==> config.mk <==
export PLATFORM = ihp-sg13g2
export DESIGN_NAME = dvi_timing_ctrl_flat
export DESIGN_NICKNAME = d
export VERILOG_FILES = /design/src/rtl/dvi_timing_ctrl_if.sv /design/src/rtl/dvi_timing_ctrl.sv /design/src/flat_wrapper.sv
export SDC_FILE = /design/constraint.sdc
export NUM_CORES = 1
export LEC_CHECK = 0
export ABC_AREA = 1
export BUFFER_PORTS_ARGS = -buffer_cell sg13g2_buf_1
export CORE_ASPECT_RATIO = 0.75
export CORE_MARGIN = 24
export CORE_UTILIZATION = 47
export CTS_BUF_LIST = sg13g2_buf_2 sg13g2_buf_4 sg13g2_buf_8
export CTS_CLUSTER_DIAMETER = 100
export DETAILED_ROUTE_END_ITERATION = 8
export PLACE_DENSITY = 0.7
export RECOVER_POWER = 100
export SYNTH_ARGS = -nofsm -noshare
export SYNTH_HDL_FRONTEND = slang
export SYNTH_SLANG_ARGS = --single-unit
==> constraint.sdc <==
create_clock -name pixclk -period 1.39 [get_ports pixclk]
set_input_delay 0.2085 -clock pixclk [delete_from_list [all_inputs] [get_ports pixclk]]
set_output_delay 0.2085 -clock pixclk [all_outputs]
set_load 0.01 [all_outputs]
==> src/rtl/dvi_timing_ctrl_if.sv <==
// Raster timing bundle between the timing controller and the pixel source / TMDS encoders.
interface dvi_timing_ctrl_if;
  logic       enable;
  logic       hsync;
  logic       vsync;
  logic       de;
  logic [9:0] x;
  logic [9:0] y;
  logic       line_start;
  logic       frame_start;
  logic       running;

  modport master (
    input  enable,
    output hsync, vsync, de, x, y, line_start, frame_start, running
  );

  modport slave (
    output enable,
    input  hsync, vsync, de, x, y, line_start, frame_start, running
  );
endinterface

==> src/rtl/dvi_timing_ctrl.sv <==
// Pixel-clock raster generator: sync/de/coordinates plus start/stop sequencing
// that only ever stops at a frame boundary.
module dvi_timing_ctrl #(
  parameter int H_ACTIVE  = 640,
  parameter int H_FP      = 16,
  parameter int H_SYNC    = 96,
  parameter int H_BP      = 48,
  parameter int V_ACTIVE  = 480,
  parameter int V_FP      = 10,
  parameter int V_SYNC    = 2,
  parameter int V_BP      = 33,
  parameter bit HSYNC_POL = 1'b0,
  parameter bit VSYNC_POL = 1'b0
) (
  input  logic              pixclk,
  input  logic              reset,
  dvi_timing_ctrl_if.master vid
);
  localparam int H_TOTAL = H_ACTIVE + H_FP + H_SYNC + H_BP;
  localparam int V_TOTAL = V_ACTIVE + V_FP + V_SYNC + V_BP;

  // Region bounds kept 11 bits wide so a 1024-slot raster cannot overflow them.
  localparam logic [10:0] H_ACT_END = 11'(H_ACTIVE);
  localparam logic [10:0] H_SYN_BEG = 11'(H_ACTIVE + H_FP);
  localparam logic [10:0] H_SYN_END = 11'(H_ACTIVE + H_FP + H_SYNC);
  localparam logic [10:0] V_ACT_END = 11'(V_ACTIVE);
  localparam logic [10:0] V_SYN_BEG = 11'(V_ACTIVE + V_FP);
  localparam logic [10:0] V_SYN_END = 11'(V_ACTIVE + V_FP + V_SYNC);
  localparam logic [9:0]  H_LAST    = 10'(H_TOTAL - 1);
  localparam logic [9:0]  V_LAST    = 10'(V_TOTAL - 1);

  typedef enum logic [1:0] {
    S_IDLE,
    S_RUN,
    S_DRAIN
  } state_t;

  state_t      r_state;
  state_t      w_state_nxt;
  logic [9:0]  r_hc;
  logic [9:0]  r_vc;
  logic [9:0]  w_hc_nxt;
  logic [9:0]  w_vc_nxt;
  logic [10:0] w_hc_ext;
  logic [10:0] w_vc_ext;
  logic        w_counting;
  logic        w_h_last;
  logic        w_frame_last;
  logic        w_h_act;
  logic        w_v_act;
  logic        w_h_syn;
  logic        w_v_syn;
  logic        w_de;
  logic        w_hsync;
  logic        w_vsync;
  logic [9:0]  w_x;
  logic [9:0]  w_y;
  logic        w_line_start;
  logic        w_frame_start;
  logic        w_running;

  logic        r_hsync;
  logic        r_vsync;
  logic        r_de;
  logic [9:0]  r_x;
  logic [9:0]  r_y;
  logic        r_line_start;
  logic        r_frame_start;
  logic        r_running;

  assign w_counting   = (r_state != S_IDLE);
  assign w_h_last     = (r_hc == H_LAST);
  assign w_frame_last = w_h_last && (r_vc == V_LAST);

  always_comb begin
    w_state_nxt = r_state;
    case (r_state)
      S_IDLE:  if (vid.enable) w_state_nxt = S_RUN;
      S_RUN:   if (!vid.enable) w_state_nxt = w_frame_last ? S_IDLE : S_DRAIN;
      S_DRAIN: begin
        if (vid.enable)        w_state_nxt = S_RUN;
        else if (w_frame_last) w_state_nxt = S_IDLE;
      end
      default: w_state_nxt = S_IDLE;
    endcase
  end

  always_comb begin
    w_hc_nxt = '0;
    w_vc_nxt = '0;
    if (w_counting) begin
      if (w_h_last) begin
        w_hc_nxt = '0;
        w_vc_nxt = w_frame_last ? '0 : r_vc + 10'd1;
      end else begin
        w_hc_nxt = r_hc + 10'd1;
        w_vc_nxt = r_vc;
      end
    end
  end

  // Outputs are decoded from the current counters and registered, so every
  // output trails the counters by exactly one cycle with no relative skew.
  always_comb begin
    w_hc_ext      = {1'b0, r_hc};
    w_vc_ext      = {1'b0, r_vc};
    w_h_act       = (w_hc_ext < H_ACT_END);
    w_v_act       = (w_vc_ext < V_ACT_END);
    w_h_syn       = (w_hc_ext >= H_SYN_BEG) && (w_hc_ext < H_SYN_END);
    w_v_syn       = (w_vc_ext >= V_SYN_BEG) && (w_vc_ext < V_SYN_END);
    w_de          = w_counting && w_h_act && w_v_act;
    w_hsync       = (w_counting && w_h_syn) ? HSYNC_POL : !HSYNC_POL;
    w_vsync       = (w_counting && w_v_syn) ? VSYNC_POL : !VSYNC_POL;
    w_x           = w_de ? r_hc : '0;
    w_y           = w_de ? r_vc : '0;
    w_line_start  = w_counting && (r_hc == '0);
    w_frame_start = w_line_start && (r_vc == '0);
    // Held through the final slot of a drained frame so it falls with the outputs.
    w_running     = w_counting || (w_state_nxt != S_IDLE);
  end

  always_ff @(posedge pixclk) begin
    if (reset) begin
      r_state       <= S_IDLE;
      r_hc          <= '0;
      r_vc          <= '0;
      r_hsync       <= !HSYNC_POL;
      r_vsync       <= !VSYNC_POL;
      r_de          <= 1'b0;
      r_x           <= '0;
      r_y           <= '0;
      r_line_start  <= 1'b0;
      r_frame_start <= 1'b0;
      r_running     <= 1'b0;
    end else begin
      r_state       <= w_state_nxt;
      r_hc          <= w_hc_nxt;
      r_vc          <= w_vc_nxt;
      r_hsync       <= w_hsync;
      r_vsync       <= w_vsync;
      r_de          <= w_de;
      r_x           <= w_x;
      r_y           <= w_y;
      r_line_start  <= w_line_start;
      r_frame_start <= w_frame_start;
      r_running     <= w_running;
    end
  end

  assign vid.hsync       = r_hsync;
  assign vid.vsync       = r_vsync;
  assign vid.de          = r_de;
  assign vid.x           = r_x;
  assign vid.y           = r_y;
  assign vid.line_start  = r_line_start;
  assign vid.frame_start = r_frame_start;
  assign vid.running     = r_running;
endmodule

==> src/flat_wrapper.sv <==
// flat-port wrapper written by rule: the top's interface ports become plain ports
module dvi_timing_ctrl_flat 
#(
  parameter int H_ACTIVE  = 640,
  parameter int H_FP      = 16,
  parameter int H_SYNC    = 96,
  parameter int H_BP      = 48,
  parameter int V_ACTIVE  = 480,
  parameter int V_FP      = 10,
  parameter int V_SYNC    = 2,
  parameter int V_BP      = 33,
  parameter bit HSYNC_POL = 1'b0,
  parameter bit VSYNC_POL = 1'b0
)
  (pixclk, reset, vid_enable, vid_hsync, vid_vsync, vid_de, vid_x, vid_y, vid_line_start, vid_frame_start, vid_running);
  dvi_timing_ctrl_if vid_i ();
  input  logic pixclk;
  input  logic reset;
  input wire logic [$bits(vid_i.enable)-1:0] vid_enable;
  output wire logic [$bits(vid_i.hsync)-1:0] vid_hsync;
  output wire logic [$bits(vid_i.vsync)-1:0] vid_vsync;
  output wire logic [$bits(vid_i.de)-1:0] vid_de;
  output wire logic [$bits(vid_i.x)-1:0] vid_x;
  output wire logic [$bits(vid_i.y)-1:0] vid_y;
  output wire logic [$bits(vid_i.line_start)-1:0] vid_line_start;
  output wire logic [$bits(vid_i.frame_start)-1:0] vid_frame_start;
  output wire logic [$bits(vid_i.running)-1:0] vid_running;
  assign vid_i.enable = vid_enable;
  assign vid_hsync = vid_i.hsync;
  assign vid_vsync = vid_i.vsync;
  assign vid_de = vid_i.de;
  assign vid_x = vid_i.x;
  assign vid_y = vid_i.y;
  assign vid_line_start = vid_i.line_start;
  assign vid_frame_start = vid_i.frame_start;
  assign vid_running = vid_i.running;
  dvi_timing_ctrl #(.H_ACTIVE(H_ACTIVE), .H_FP(H_FP), .H_SYNC(H_SYNC), .H_BP(H_BP), .V_ACTIVE(V_ACTIVE), .V_FP(V_FP), .V_SYNC(V_SYNC), .V_BP(V_BP), .HSYNC_POL(HSYNC_POL), .VSYNC_POL(VSYNC_POL)) u_core (.pixclk(pixclk), .reset(reset), .vid(vid_i));
endmodule
==> ihp-sg13g2_excerpts/config.mk <==
# Excerpt of ihp-sg13g2/config.mk
# The design's config.mk overrides what is set with ?=.
export DONT_USE_CELLS += \
sg13g2_lgcp_1 \
sg13g2_sighold \
sg13g2_slgcp_1 \
sg13g2_dfrbp_2
export MIN_ROUTING_LAYER    ?= Metal2
export MAX_ROUTING_LAYER    ?= Metal5
==> ihp-sg13g2_excerpts/tech.lef <==
# Excerpt of ihp-sg13g2/lef/sg13g2_tech.lef
LAYER Metal1
  TYPE ROUTING ;
  DIRECTION HORIZONTAL ;
  PITCH 0.42 ;
  WIDTH 0.16 ;
END Metal1
LAYER Metal2
  TYPE ROUTING ;
  DIRECTION VERTICAL ;
  PITCH 0.48 ;
  WIDTH 0.20 ;
END Metal2
LAYER Metal3
  TYPE ROUTING ;
  DIRECTION HORIZONTAL ;
  PITCH 0.42 ;
  WIDTH 0.20 ;
END Metal3
LAYER Metal4
  TYPE ROUTING ;
  DIRECTION VERTICAL ;
  PITCH 0.48 ;
  WIDTH 0.20 ;
END Metal4
LAYER Metal5
  TYPE ROUTING ;
  DIRECTION HORIZONTAL ;
  PITCH 0.42 ;
  WIDTH 0.20 ;
END Metal5
# Excerpt of ihp-sg13g2/lef/sg13g2_stdcell.lef
SITE CoreSite
  CLASS CORE ;
  SIZE 0.48 BY 3.78 ;
END CoreSite
==> ihp-sg13g2_excerpts/setRC.tcl <==
# Excerpt of ihp-sg13g2/setRC.tcl
# kohm/um and pF/um, for estimates until the routed wires are extracted.
set_layer_rc -layer Metal2 -resistance 2.53519E-03 -capacitance 1.69121E-04
set_layer_rc -layer Metal3 -resistance 1.54329E-03 -capacitance 1.82832E-04
set_layer_rc -layer Metal4 -resistance 6.31424E-04 -capacitance 1.66454E-04
set_layer_rc -layer Metal5 -resistance 6.84051E-04 -capacitance 8.57431E-05
set_wire_rc -signal -resistance 2.07259E-03 -capacitance 1.73072E-04
set_wire_rc -clock -resistance 2.48603E-03 -capacitance 1.44812E-04
==> ihp-sg13g2_excerpts/cells.lib <==
/* Excerpt of the cell library that the flow read, with its values unchanged. Cells: for some kinds
   of gate, the type with the most total area after synthesis of the first run. It also covers part
   of the worst setup path after layout of the first run. Delay tables are given for some arcs of
   that path. The other tables are samples, cut to their first index points. Other cells, attributes
   and tables are omitted. */
/* ihp-sg13g2/lib/sg13g2_stdcell_typ_1p20V_25C.lib */
library (sg13g2_stdcell_typ_1p20V_25C) {
  delay_model : table_lookup;
  capacitive_load_unit (1,pf);
  leakage_power_unit : "1pW";
  time_unit : "1ns";
  voltage_unit : "1V";
  nom_temperature : 25;
  nom_voltage : 1.2;
  operating_conditions (sg13g2_stdcell_typ_1p20V_25C) {
    process : 1;
    temperature : 25;
    voltage : 1.2;
  }
  lu_table_template (TIMING_DELAY_7x7ds1) {
    variable_1 : input_net_transition;
    variable_2 : total_output_net_capacitance;
  }
  power_lut_template (passive_POWER_7x1ds1) {
    variable_1 : input_transition_time;
  }
  cell (sg13g2_a21oi_1) {
    area : 9.072;
    cell_leakage_power : 114.477;
    pin (Y) {
      direction : "output";
      function : "!((A1*A2)+B1)";
      max_capacitance : 0.3;
    }
    pin (A1) {
      direction : "input";
      capacitance : 0.00301392;
    }
    pin (A2) {
      direction : "input";
      capacitance : 0.00304949;
    }
    pin (B1) {
      direction : "input";
      capacitance : 0.00287829;
    }
  }
  cell (sg13g2_buf_1) {
    area : 7.2576;
    pin (X) {
      direction : "output";
      function : "A";
      max_capacitance : 0.3;
      timing () {
        related_pin : "A";
        timing_sense : positive_unate;
        timing_type : combinational;
        cell_rise (TIMING_DELAY_7x7ds1) {
          index_1 ("0.0186, 0.0966, 0.174, 0.3294, 0.6408, 1.263, 2.5074");
          index_2 ("0.001, 0.0234, 0.039, 0.0648, 0.108, 0.18, 0.3");
          values ( \
            "0.0497009, 0.115315, 0.158891, 0.230819, 0.350969, 0.551218, 0.884669", \
            "0.0829743, 0.149228, 0.192875, 0.26469, 0.385024, 0.585176, 0.91895", \
            "0.103788, 0.170779, 0.214343, 0.286279, 0.406452, 0.606907, 0.940268", \
            "0.132908, 0.202704, 0.246186, 0.317797, 0.437829, 0.63809, 0.971759", \
            "0.172056, 0.249008, 0.292117, 0.363637, 0.483223, 0.683356, 1.01661", \
            "0.224761, 0.315172, 0.358203, 0.429152, 0.5489, 0.747993, 1.08054", \
            "0.295565, 0.406667, 0.45348, 0.525325, 0.64542, 0.845755, 1.1786" \
          );
        }
      }
    }
    pin (A) {
      direction : "input";
      capacitance : 0.00226339;
    }
  }
  cell (sg13g2_dfrbpq_1) {
    area : 48.9888;
    cell_leakage_power : 510.516;
    pin (Q) {
      direction : "output";
      function : "IQ";
      max_capacitance : 0.3;
    }
    pin (CLK) {
      direction : "input";
      capacitance : 0.00276968;
      internal_power () {
        rise_power (passive_POWER_7x1ds1) {
          index_1 ("0.0186, 0.0966, 0.174");
          values ( \
            "0.0110468, 0.0106605, 0.0106869" \
          );
        }
      }
    }
    pin (D) {
      direction : "input";
      capacitance : 0.00141962;
    }
    pin (RESET_B) {
      direction : "input";
      capacitance : 0.00508666;
    }
    ff (IQ,IQN) {
      clear : "RESET_B'";
      clocked_on : "CLK";
      next_state : "D";
    }
  }
  cell (sg13g2_inv_1) {
    area : 5.4432;
    cell_leakage_power : 63.0032;
    pin (Y) {
      direction : "output";
      function : "!(A)";
      max_capacitance : 0.3;
    }
    pin (A) {
      direction : "input";
      capacitance : 0.00286745;
    }
  }
  cell (sg13g2_nand2_1) {
    area : 7.2576;
    cell_leakage_power : 81.2456;
    pin (Y) {
      direction : "output";
      function : "!(A*B)";
      max_capacitance : 0.3;
      timing () {
        related_pin : "A";
        timing_sense : negative_unate;
        timing_type : combinational;
        cell_rise (TIMING_DELAY_7x7ds1) {
          index_1 ("0.0186, 0.0966, 0.174, 0.3294, 0.6408, 1.263, 2.5074");
          index_2 ("0.001, 0.0234, 0.039, 0.0648, 0.108, 0.18, 0.3");
          values ( \
            "0.022718, 0.0868603, 0.130096, 0.20142, 0.320847, 0.520133, 0.85146", \
            "0.0437056, 0.129513, 0.174291, 0.246105, 0.365471, 0.565524, 0.89649", \
            "0.0541793, 0.163308, 0.213434, 0.287968, 0.407899, 0.606988, 0.938816", \
            "0.0673349, 0.215685, 0.278617, 0.36541, 0.493274, 0.695091, 1.0268", \
            "0.0822709, 0.29173, 0.37664, 0.49014, 0.644312, 0.865312, 1.20561", \
            "0.0964593, 0.388683, 0.511224, 0.665425, 0.871485, 1.1448, 1.53076", \
            "0.10454, 0.507495, 0.681373, 0.905076, 1.19194, 1.56387, 2.05647" \
          );
        }
      }
    }
    pin (A) {
      direction : "input";
      capacitance : 0.00288593;
    }
    pin (B) {
      direction : "input";
      capacitance : 0.00297812;
    }
  }
  cell (sg13g2_nor2_1) {
    area : 7.2576;
    cell_leakage_power : 82.9235;
    pin (Y) {
      direction : "output";
      function : "!(A+B)";
      max_capacitance : 0.3;
    }
    pin (A) {
      direction : "input";
      capacitance : 0.00304068;
    }
    pin (B) {
      direction : "input";
      capacitance : 0.00291906;
    }
  }
  cell (sg13g2_nor2b_2) {
    area : 12.7008;
    pin (Y) {
      direction : "output";
      function : "!(A+!B_N)";
      max_capacitance : 0.6;
      timing () {
        related_pin : "A";
        timing_sense : negative_unate;
        timing_type : combinational;
        cell_rise (TIMING_DELAY_7x7ds1) {
          index_1 ("0.0186, 0.0966, 0.174, 0.3294, 0.6408, 1.263, 2.5074");
          index_2 ("0.001, 0.0468, 0.078, 0.1296, 0.216, 0.36, 0.6");
          values ( \
            "0.0307219, 0.166918, 0.257092, 0.405377, 0.653767, 1.06762, 1.75655", \
            "0.0513053, 0.202243, 0.292557, 0.441398, 0.690123, 1.10406, 1.79484", \
            "0.0617032, 0.235822, 0.327424, 0.476224, 0.724669, 1.13937, 1.82792", \
            "0.0761514, 0.293664, 0.394833, 0.548381, 0.797729, 1.21153, 1.90119", \
            "0.0947806, 0.380969, 0.505954, 0.681406, 0.944173, 1.36145, 2.05083", \
            "0.118572, 0.500238, 0.662401, 0.883606, 1.19224, 1.64553, 2.34493", \
            "0.148311, 0.654464, 0.874507, 1.16672, 1.56439, 2.11179, 2.89584" \
          );
        }
      }
    }
    pin (A) {
      direction : "input";
      capacitance : 0.00567165;
    }
    pin (B_N) {
      direction : "input";
      capacitance : 0.00268047;
    }
  }
}
Cells and area after synthesis of the first run, for the excerpt's cell types
{"lib_cell": "dfrbpq_1", "count": 48, "area_um2": 2351.5}
{"lib_cell": "nor2_1", "count": 40, "area_um2": 290.3}
{"lib_cell": "nand2_1", "count": 30, "area_um2": 217.7}
{"lib_cell": "inv_1", "count": 25, "area_um2": 136.1}
{"lib_cell": "a21oi_1", "count": 10, "area_um2": 90.7}
{"lib_cell": "nor2b_2", "count": 3, "area_um2": 38.1}
{"lib_cell": "other types (16)", "count": 64, "area_um2": 664.1}
{"lib_cell": "all cells", "count": 220, "area_um2": 3788.5}

Cell delays on the worst setup path of the routed design of the first run
Loads are pin plus wire capacitance. Wire resistance can move a delay away from a plain table lookup.
{"block": "layout_path_start", "kind": "flip-flop to flip-flop", "launch_clk_at_ns": 0.2293}
{"lib_cell": "dfrbpq_1", "pins": "CLK -> Q", "edges": "rise -> rise", "wire_delay_in_ns": 0.0000, "input_transition_ns": 0.0444, "output_load_pF": 0.0223, "cell_delay_ns": 0.2306}
{"lib_cell": "nand2_2", "pins": "B -> Y", "edges": "rise -> fall", "wire_delay_in_ns": 0.0004, "input_transition_ns": 0.0974, "output_load_pF": 0.0144, "cell_delay_ns": 0.0904}
{"lib_cell": "nor2b_2", "pins": "A -> Y", "edges": "fall -> rise", "wire_delay_in_ns": 0.0001, "input_transition_ns": 0.0614, "output_load_pF": 0.0100, "cell_delay_ns": 0.0703}
{"lib_cell": "nand3_1", "pins": "A -> Y", "edges": "rise -> fall", "wire_delay_in_ns": 0.0000, "input_transition_ns": 0.0636, "output_load_pF": 0.0207, "cell_delay_ns": 0.1842}
{"lib_cell": "nor2b_2", "pins": "A -> Y", "edges": "fall -> rise", "wire_delay_in_ns": 0.0003, "input_transition_ns": 0.1909, "output_load_pF": 0.0269, "cell_delay_ns": 0.1643}
{"lib_cell": "buf_1", "pins": "A -> X", "edges": "rise -> rise", "wire_delay_in_ns": 0.0002, "input_transition_ns": 0.1489, "output_load_pF": 0.0207, "cell_delay_ns": 0.1555}
{"lib_cell": "nand2_1", "pins": "B -> Y", "edges": "rise -> fall", "wire_delay_in_ns": 0.0002, "input_transition_ns": 0.0928, "output_load_pF": 0.0035, "cell_delay_ns": 0.0700}
{"lib_cell": "nand2_1", "pins": "A -> Y", "edges": "fall -> rise", "wire_delay_in_ns": 0.0000, "input_transition_ns": 0.0459, "output_load_pF": 0.0036, "cell_delay_ns": 0.0383}
{"lib_cell": "nand2_1", "pins": "A -> Y", "edges": "rise -> fall", "wire_delay_in_ns": 0.0000, "input_transition_ns": 0.0367, "output_load_pF": 0.0032, "cell_delay_ns": 0.0452}
{"lib_cell": "nor2b_1", "pins": "A -> Y", "edges": "fall -> rise", "wire_delay_in_ns": 0.0000, "input_transition_ns": 0.0334, "output_load_pF": 0.0029, "cell_delay_ns": 0.0509}
{"block": "layout_capture", "arrival_time_ns": 1.3304, "t_required_ns": 1.5016, "setup_slack_ns": 0.1712}

==> summary.txt, run 1 <==
Max Clock Skew = 0.00389 ns
Detail Placement HPWL = 4740 µm
Max-cap violations = 0
Yosys cell types = 22
Core box area = 7410 µm²
Slowest-stage cell, CP = dfrbpq_1
Post-DR vias/cell = 4.91
Most Frequent Cell on Critical Path = nand2_1
Final Hold Fails = 0
Syn Inst Count = 220
Routed wire per std cell = 18.9 µm
CP max FO = 6
Reg clk slew, reported paths = 0.05 ns
Post-CTS Setup Inserts = 0
Reg-to-Reg Start = u_core.r_hc[0]$_SDFF_PP0_
DRT iter0 DRCs = 69
Die W = 152 µm
IO Port Bufs = 28
Placed cell area = 4320 µm²
Initial core utilization = 0.511
Metal2 WL = 2960 µm
Cell breakdown of the critical path = nand2_2 > nor2b_2 > nand3_1 > nor2b_2 > buf_1 > nand2_1 > nand2_1 > nand2_1 > nor2b_1
Worst Setup Start Kind = register
Worst Path Buf+Inv = 1
R2R depth = 9
Maximum vdd drop = 6.66 mV
R2r endpoint = u_core.r_vc[8]$_SDFFE_PP0P_
Dpl cells = 298
Max-fanout violation count = 0
Fraction of final layout cells sized beyond drive strength 1 = 0.0521
Drt total wl = 5800 µm
Routed Antenna Nets = 0
Worst-skew pair later-pin latency = 0.23 ns
Global-route wire length before repair = 9580 µm
Resized Gates After CTS = 0
GRT Util Overall = 0.0445
RSZ-0062 raised after global routing = false
Family with the most delay on the worst path = simple AND/OR/NAND/NOR gates
Hold Slack = 0.161 ns
Critical Path Max Stage Delay = 0.23 ns
Worst-case clock buffer depth = 2
GPL Wtd Cong = 0.473
IO Pins = 29
Worst slew pin tran = 0.284 ns
Area Growth Syn to Fin = 16.9%
Final Max Tran Viols = 0
CTS sink cnt = 48
Power density over the cells = 554 nW/µm²
Metal3 WL post-DR = 2810 µm
Initial antenna violation count = 0
Drt drc = 0
HP Class = input pin to register
Lkg Pwr = 193 nW
Critical Path Sink Type = register
CTS tree = done
Tmin final = 1.22 ns
Mapped cell area = 3790 µm²
Chip height = 126 µm
Synth top area share = 0.621
CP Data Required Time = 1.50 ns
Final Cycle Share = 0.877
Gr ovfl total = 0
WP data arrival = 1.33 ns
Setup violators final = 0
Well Taps = 0
Hold depth = 3
Num rows = 19
Max frequency = 0.820 GHz
Total via count in the routed design = 1508
CTS root buf = buf_4
Largest net degree at the start of global routing = 9
Hold EP = u_core.r_state[0]$_SDFF_PP0_
Post-cts hold buffer count = 0
WS Path Type = register to register
Seq cells post-synth = 48
Metal4 routed WL = 28 µm
Syn_area_per_cell = 17.2 µm²
Layout Nets = 312
Router iterations before antenna repair = 4
Main flop type after synthesis = dfrbpq_1
R2r setup slk = 0.17 ns
Uppermost layer routed = Metal4
Synth area leader = dfrbpq_1
Yosys warnings = 1
Sequential cell area fraction in the yosys report = 0.621
Vias in the first global route = 1642
Hold wc startpoint = vid_enable
Design Area, Final = 4430 µm²
Die area = 19100 µm²
Outcome = completed
CTS Buf Count = 9
Diodes inserted = 0
Final setup TNS = 0 ns
Ranking of synthesized cells by area = dfrbpq_1, nor2_1, nand2_1
Final Instance Count excl. Fillers = 307
Htree depth = 3
Slew headroom = 0.887
metal layers:
layer,vias up,GRT usage
Metal5,-,0
Metal2,645,0.104
Metal4,0,0
Metal1,859,-
Metal3,4,0.0769
worst max path at each step:
| stage | to | cells after the start | slack, ns | start |
|---|---|---|---|---|
| 2_1_floorplan | u_core.r_vc[6]$_SDFFE_PP0P_ | 9 | 0.43 | u_core.r_hc[0]$_SDFF_PP0_ |
| 3_3_place_gp | u_core.r_vc[8]$_SDFFE_PP0P_ | 9 | 0.25 | u_core.r_hc[0]$_SDFF_PP0_ |
| 3_5_place_dp | u_core.r_vc[8]$_SDFFE_PP0P_ | 9 | 0.20 | u_core.r_hc[0]$_SDFF_PP0_ |
| 4_1_cts | u_core.r_vc[8]$_SDFFE_PP0P_ | 9 | 0.18 | u_core.r_hc[0]$_SDFF_PP0_ |
| 5_1_grt | u_core.vid.x[6]$_SDFF_PP0_ | 8 | 0.04 | u_core.r_vc[5]$_SDFFE_PP0P_ |
| 6_report | u_core.r_vc[8]$_SDFFE_PP0P_ | 9 | 0.17 | u_core.r_hc[0]$_SDFF_PP0_ |
cell usage in the layout (no fill, tap or decap), types with 4 or more instances in the layout:
master / instances
dfrbpq_1: 48
tiehi: 48
nor2_1: 45
buf_1: 33
nand2_1: 30
inv_1: 26
nand3_1: 14
nor3_1: 12
nor2b_1: 10
a21oi_1: 10
buf_4: 9
xnor2_1: 5
nand4_1: 4
cells by family after synthesis:
logic type | Yosys count | share of synthesized area
flip-flops | 48 | 0.621
other | 2 | 0.00383
AO/OA/AOI/OAI | 12 | 0.0287
buffers and inverters | 29 | 0.0522
XOR/XNOR | 5 | 0.0192
AND/OR/NAND/NOR | 124 | 0.275
synth_stat cells (2+ instances only):
cell type and n:
nor2b_1 9, dfrbpq_1 48, nand2_1 30, xnor2_1 5, nand2_2 2, inv_2 2
nand3_1 14, nor2_1 40, nor2_2 6, nor3_1 12, buf_8 2, inv_1 25
nor2b_2 3, a21oi_1 10, nand4_1 4, o21ai_1 2
registers in the layout, summed over array words and instances (netlist names):
register and cells:
u_core.vid.hsync 1, u_core.vid.de 1, u_core.vid.running 1, u_core.vid.vsync 1, u_core.r_state 2, u_core.vid.y 10
u_core.r_hc 10, u_core.r_vc 10, u_core.vid.line_start 1, u_core.vid.frame_start 1, u_core.vid.x 10
cell type report:
cell class                 count  area, µm²
clock buffer                   9        131
fill                         437       2980
inverter                      27        149
multi-input combinational    141       1200
sequential                    48       2350
tie                           49        356
timing repair buffer          33        240
tightest hold or removal path, stage by stage:
cell and delay [ns]:
buf_1 0.05, inv_1 0.05, nor3_1 0.05
per-stage QoR:
step           power, mW  worst slack, ns  utilization
2_1_floorplan       1.95            0.433            -
3_3_place_gp        1.97            0.254        0.583
3_5_place_dp        1.97            0.198        0.583
4_1_cts             2.47            0.182        0.601
5_1_grt             2.53           0.0427        0.598
6_report            2.45            0.171        0.598
power by group:
part           internal, mW  total [mW]  switching, mW
Clock                 0.238       0.508          0.270
Sequential             1.87        1.88        0.00456
Combinational        0.0159      0.0653         0.0495
Total                  2.13        2.45          0.324
No activity file was read; power rests on OpenSTA's default activity.
==> run 2: changes to the inputs <==
--- a/config.mk
+++ b/config.mk
@@ -15,6 +15,7 @@
 export DETAILED_ROUTE_END_ITERATION = 8
 export PLACE_DENSITY = 0.7
 export RECOVER_POWER = 100
+export REMOVE_ABC_BUFFERS = 1
 export SYNTH_ARGS = -nofsm -noshare
 export SYNTH_HDL_FRONTEND = slang
 export SYNTH_SLANG_ARGS = --single-unit
==> summary.txt, run 2 (synthesized netlist as in run 1, its figures left out) <==
R2R depth = 7 (was 9)
Maximum vdd drop = 6.72 mV (was 6.66 mV)
Fraction of final layout cells sized beyond drive strength 1 = 0.0621 (was 0.0521)
Layout Nets = 311 (was 312)
Die W = 152 µm (unchanged)
Reg-to-Reg Start = u_core.r_state[1]$_SDFF_PP0_ (was u_core.r_hc[0]$_SDFF_PP0_)
Metal4 routed WL = 56 µm (was 28 µm)
Total via count in the routed design = 1501 (was 1508)
Hold EP = u_core.vid.running$_SDFF_PP0_ (was u_core.r_state[0]$_SDFF_PP0_)
Max frequency = 0.817 GHz (was 0.820 GHz)
Final setup TNS = 0 ns (unchanged)
Global-route wire length before repair = 9580 µm (unchanged)
GRT Util Overall = 0.0454 (was 0.0445)
Layer with the highest usage = Metal2 (unchanged)
CTS sink cnt = 48 (unchanged)
Crit path from = u_core.r_state[1]$_SDFF_PP0_ (was u_core.r_hc[0]$_SDFF_PP0_)
Gr ovfl total = 0 (unchanged)
Max-cap violations = 0 (unchanged)
HP Class = input pin to register (unchanged)
Worst-case clock buffer depth = 2 (unchanged)
Final Cycle Share = 0.881 (was 0.877)
Slew headroom = 0.883 (was 0.887)
Setup violators final = 0 (unchanged)
Lkg Pwr = 200 nW (was 193 nW)
Critical Path Sink Type = register (unchanged)
Chip height = 126 µm (unchanged)
CTS root buf = buf_4 (unchanged)
Worst-skew pair later-pin latency = 0.24 ns (was 0.23 ns)
Core box area = 7410 µm² (unchanged)
Routed Antenna Nets = 0 (unchanged)
Die area = 19100 µm² (unchanged)
R2r endpoint = u_core.vid.x[7]$_SDFF_PP0_ (was u_core.r_vc[8]$_SDFFE_PP0P_)
Diodes inserted = 0 (unchanged)
Post-CTS Setup Inserts = 0 (unchanged)
Worst Setup Start Kind = register (unchanged)
IO Pins = 29 (unchanged)
Final Hold Fails = 0 (unchanged)
Initial core utilization = 0.511 (unchanged)
Post-placement setup slack = 0.197 ns (was 0.198 ns)
Tmin final = 1.22 ns (about the same)
Resized Gates After CTS = 0 (unchanged)
Fin worst setup slack = 0.166 ns (was 0.171 ns)
Max Clock Skew = 0.00516 ns (was 0.00389 ns)
Grt Metal2 use = 0.0978 (was 0.104)
CP max FO = 7 (was 6)
Htree depth = 3 (unchanged)
WS Path Type = register to register (unchanged)
Filler cell count = 405 (was 437)
RSZ-0062 raised after global routing = false (unchanged)
Max-fanout violation count = 0 (unchanged)
R2r setup slk = 0.17 ns (about the same)
Most frequent cells in the layout = dfrbpq_1, tiehi, nor2_1 (unchanged)
Well Taps = 0 (unchanged)
Router iterations before antenna repair = 4 (unchanged)
Post-cts hold buffer count = 0 (unchanged)
Metal2 WL = 2870 µm (was 2960 µm)
Outcome = completed (unchanged)
CTS tree = done (unchanged)
Drt total wl = 6000 µm (was 5800 µm)
Post-DR vias/cell = 4.91 (about the same)
Hold wc startpoint = reset (was vid_enable)
CTS Buf Count = 9 (unchanged)
Initial antenna violation count = 0 (unchanged)
Routed wire per std cell = 19.6 µm (was 18.9 µm)
Largest net degree at the start of global routing = 9 (unchanged)
GR Metal3 Demand/Resource = 0.0849 (was 0.0769)
WP data arrival = 1.33 ns (about the same)
Metal3 WL post-DR = 3080 µm (was 2810 µm)
Routing usage on Metal4 = 0 (unchanged)
Final Max Tran Viols = 0 (unchanged)
Worst slew pin tran = 0.294 ns (was 0.284 ns)
Area Growth Syn to Fin = 17.0% (was 16.9%)
IO Port Bufs = 28 (unchanged)
Placed cell area = 4310 µm² (was 4320 µm²)
Vias in the first global route = 1581 (was 1642)
Design Area, Final = 4430 µm² (about the same)
Reg clk slew, reported paths = 0.05 ns (about the same)
Hold depth = 2 (was 3)
GPL Wtd Cong = 0.489 (was 0.473)
DRT iter0 DRCs = 75 (was 69)
Detail Placement HPWL = 4860 µm (was 4740 µm)
Num rows = 19 (unchanged)
Drt drc = 0 (unchanged)
Power density over the cells = 555 nW/µm² (was 554 nW/µm²)
Finished Core Util = 0.598 (about the same)
CP Data Required Time = 1.49 ns (was 1.50 ns)
==> run 2: cell types whose count changed in the layout (fill, tap and decap cells not counted), sizes merged <==
cell  previous run  this run
buf             42        41
==> run 2: worst max path at each step <==
stage / cells past startpoint / to
6_report: 7 / u_core.vid.x[7]$_SDFF_PP0_
5_1_grt: 7 / u_core.vid.x[7]$_SDFF_PP0_
4_1_cts: 7 / u_core.r_state[1]$_SDFF_PP0_
3_5_place_dp: 7 / u_core.r_state[1]$_SDFF_PP0_
3_3_place_gp: 7 / u_core.r_state[1]$_SDFF_PP0_
2_1_floorplan: 8 / u_core.r_vc[6]$_SDFFE_PP0P_
==> run 2: layout make-up <==
class	instances	area [µm²]	area share
clock buffer	9	131	0.0295
sequential	48	2350	0.530
tie	49	356	0.0802
multi-input combinational	141	1210	0.274
inverter	27	149	0.0336
timing repair buffer	32	232	0.0524
==> run 2: stage by stage <==
step	hold WS [ns]	power [mW]	cells
after floorplan	0.261	1.94	265
after global placement	0.288	1.97	297
after detailed placement	0.287	1.97	297
after CTS	0.141	2.48	306
after global routing	0.130	2.54	306
final	0.147	2.46	306
==> run 2: where the power goes <==
part	internal (mW)	switching (mW)
Clock	0.238	0.279
Sequential	1.87	0.00436
Combinational	0.0156	0.0505
Total	2.13	0.334
==> run 2: critical path, cell delays in order, from the launching register on <==
cell,delay [ns]
dfrbpq_1,0.19
nor2_1,0.10
nor2_1,0.20
nand4_1,0.13
nor2_1,0.09
inv_1,0.13
buf_1,0.17
nor2b_1,0.09
==> run 2: metal layers <==
metal	share of wire	vias up
Metal2	0.48	636
Metal4	0.0093	0
Metal5	0	-
Metal1	-	853
Metal3	0.51	12
==> run 3: changes to the inputs <==
--- a/config.mk
+++ b/config.mk
@@ -13,7 +13,7 @@
 export CTS_BUF_LIST = sg13g2_buf_2 sg13g2_buf_4 sg13g2_buf_8
 export CTS_CLUSTER_DIAMETER = 100
 export DETAILED_ROUTE_END_ITERATION = 8
-export PLACE_DENSITY = 0.7
+export PLACE_DENSITY = 0.73
 export RECOVER_POWER = 100
 export REMOVE_ABC_BUFFERS = 1
 export SYNTH_ARGS = -nofsm -noshare
==> constraint.sdc (replaced) <==
create_clock -name pixclk -period 1.1 [get_ports pixclk]
set_input_delay 0.165 -clock pixclk [delete_from_list [all_inputs] [get_ports pixclk]]
set_output_delay 0.165 -clock pixclk [all_outputs]
set_load 0.01 [all_outputs]
==> summary.txt, run 3 (synthesized netlist as in run 1, its figures left out) <==
R2R depth = 9 (was 7)
Routed Antenna Nets = 0 (unchanged)
Reg-to-Reg Start = u_core.r_hc[0]$_SDFF_PP0_ (was u_core.r_state[1]$_SDFF_PP0_)
Worst-skew pair later-pin latency = 0.23 ns (was 0.24 ns)
CTS root buf = buf_4 (unchanged)
Critical Path Sink Type = register (unchanged)
Most frequent cells in the layout = tiehi, buf_1, dfrbpq_1 (was dfrbpq_1, tiehi, nor2_1)
Post-cts hold buffer count = 0 (unchanged)
Max-fanout violation count = 0 (unchanged)
Largest net degree at the start of global routing = 9 (unchanged)
Area Growth Syn to Fin = 23.6% (was 17.0%)
Total via count in the routed design = 1633 (was 1501)
Max frequency = 0.940 GHz (was 0.817 GHz)
Final Hold Fails = 0 (unchanged)
Hold wc startpoint = vid_enable (was reset)
Slew headroom = 0.906 (was 0.883)
Setup violators final = 0 (unchanged)
Cell breakdown of the critical path = nand2_2 > nor2b_2 > nand3_1 > nor2b_2 > buf_8 > nand2_2 > nor2_2 > nor2_2 > nor2_2 (was nor2_1 > nor2_1 > nand4_1 > nor2_1 > inv_1 > buf_1 > nor2b_1)
Lkg Pwr = 187 nW (was 200 nW)
IO Port Bufs = 28 (unchanged)
R2r endpoint = u_core.r_vc[7]$_SDFFE_PP0P_ (was u_core.vid.x[7]$_SDFF_PP0_)
Worst slew pin tran = 0.235 ns (was 0.294 ns)
CTS sink cnt = 48 (unchanged)
Placed cell area = 4430 µm² (was 4310 µm²)
Hold Slack = 0.117 ns (was 0.147 ns)
Num rows = 19 (unchanged)
CTS Buf Count = 9 (unchanged)
Final setup TNS = 0 ns (unchanged)
Metal3 WL post-DR = 3070 µm (was 3080 µm)
DRT iter0 DRCs = 65 (was 75)
Post-DR vias/cell = 5.02 (was 4.91)
Filler cell count = 388 (was 405)
Initial antenna violation count = 0 (unchanged)
Worst Setup Start Kind = register (unchanged)
WS Path Type = register to register (unchanged)
Final Max Tran Viols = 0 (unchanged)
GPL Wtd Cong = 0.493 (was 0.489)
Drt total wl = 6380 µm (was 6000 µm)
Gr ovfl total = 0 (unchanged)
Dpl cells = 309 (was 297)
Routed wire per std cell = 19.6 µm (about the same)
Critical Path Max Stage Delay = 0.20 ns (about the same)
HP Class = input pin to register (unchanged)
Tmin final = 1.06 ns (was 1.22 ns)
WP data arrival = 1.17 ns (was 1.33 ns)
Outcome = completed (unchanged)
Design Area, Final = 4680 µm² (was 4430 µm²)
Layout Nets = 330 (was 311)
Vias in the first global route = 1714 (was 1581)
Metal2 WL = 3230 µm (was 2870 µm)
Worst-case clock buffer depth = 2 (unchanged)
Die W = 152 µm (unchanged)
Fraction of final layout cells sized beyond drive strength 1 = 0.117 (was 0.0621)
R2r setup slk = 0.04 ns (was 0.17 ns)
Slowest-stage cell, CP = dfrbpq_2 (was nor2_1)
Drt drc = 0 (unchanged)
Diodes inserted = 0 (unchanged)
Metal4 routed WL = 79 µm (was 56 µm)
Reg clk slew, reported paths = 0.05 ns (about the same)
CP Data Required Time = 1.21 ns (was 1.49 ns)
Max Clock Skew = 0.00541 ns (was 0.00516 ns)
Maximum vdd drop = 8.61 mV (was 6.72 mV)
Initial core utilization = 0.511 (unchanged)
Hold depth = 3 (was 2)
Most Frequent Cell on Critical Path = nor2_2 (was nor2_1)
Global-route wire length before repair = 10000 µm (was 9580 µm)
Hold EP = u_core.r_state[0]$_SDFF_PP0_ (was u_core.vid.running$_SDFF_PP0_)
Die area = 19100 µm² (unchanged)
IO Pins = 29 (unchanged)
Chip height = 126 µm (unchanged)
Post-placement setup slack = -0.00492 ns (was 0.197 ns)
Final Cycle Share = 0.967 (was 0.881)
Htree depth = 3 (unchanged)
Detail Placement HPWL = 4980 µm (was 4860 µm)
Fin worst setup slack = 0.0362 ns (was 0.166 ns)
Router iterations before antenna repair = 4 (unchanged)
Tot Pwr = 3.12 mW (was 2.46 mW)
GRT Util Overall = 0.0461 (was 0.0454)
Max-cap violations = 0 (unchanged)
Well Taps = 0 (unchanged)
Power density over the cells = 667 nW/µm² (was 555 nW/µm²)
Core box area = 7410 µm² (unchanged)
Finished Core Util = 0.632 (was 0.598)
CTS tree = done (unchanged)
Final Instance Count excl. Fillers = 325 (was 306)
Most common cell after layout, fill and taps aside = tiehi
CP max FO = 8 (was 7)
==> run 3: final cells by class <==
type,count,area [µm²],area share
timing repair buffer,51,423,0.0903
multi-input combinational,141,1260,0.269
tie,49,356,0.0760
clock buffer,9,131,0.0279
inverter,27,156,0.0333
sequential,48,2360,0.503
==> run 3: how the worst max path moves through the flow <==
stage | startpoint | endpoint | slack [ns]
final | u_core.r_hc[0]$_SDFF_PP0_ | u_core.r_vc[7]$_SDFFE_PP0P_ | 0.04
after CTS | u_core.r_hc[1]$_SDFF_PP0_ | u_core.r_hc[8]$_SDFF_PP0_ | 0.03
after floorplan | u_core.r_hc[0]$_SDFF_PP0_ | u_core.r_vc[6]$_SDFFE_PP0P_ | 0.10
after detailed placement | u_core.r_hc[1]$_SDFF_PP0_ | u_core.r_vc[1]$_SDFFE_PP0P_ | -0.005
after global routing | u_core.r_hc[0]$_SDFF_PP0_ | u_core.r_vc[7]$_SDFFE_PP0P_ | -0.07
after global placement | u_core.r_hc[1]$_SDFF_PP0_ | u_core.r_vc[1]$_SDFFE_PP0P_ | 0.06
==> run 3: what timing repair did <==
item | in CTS | in global routing
setup endpoints to repair | 6 | 20
setup buffers | 1 | 6
pin swaps | 0 | 2
gates resized for setup | 0 | 15
==> run 3: worst max-delay path: cells and delay by family (launching register included) <==
kind	cells	cell delay [ns]
simple gates	8	0.65
flops	1	0.20
buf+inv	1	0.10
==> run 3: power by group <==
part | total [mW] | internal [mW] | switching [mW]
sequential | 2.37 | 2.37 | 0.00480
clock | 0.651 | 0.301 | 0.350
combinational | 0.0998 | 0.0311 | 0.0687
total | 3.12 | 2.70 | 0.424
==> run 3: per-layer routing <==
layer | up-vias | share of wire | global-route usage
Metal4 | 0 | 0.012 | 0.000239
Metal3 | 20 | 0.48 | 0.0827
Metal1 | 895 | - | -
Metal2 | 718 | 0.51 | 0.104
Metal5 | - | 0 | 0
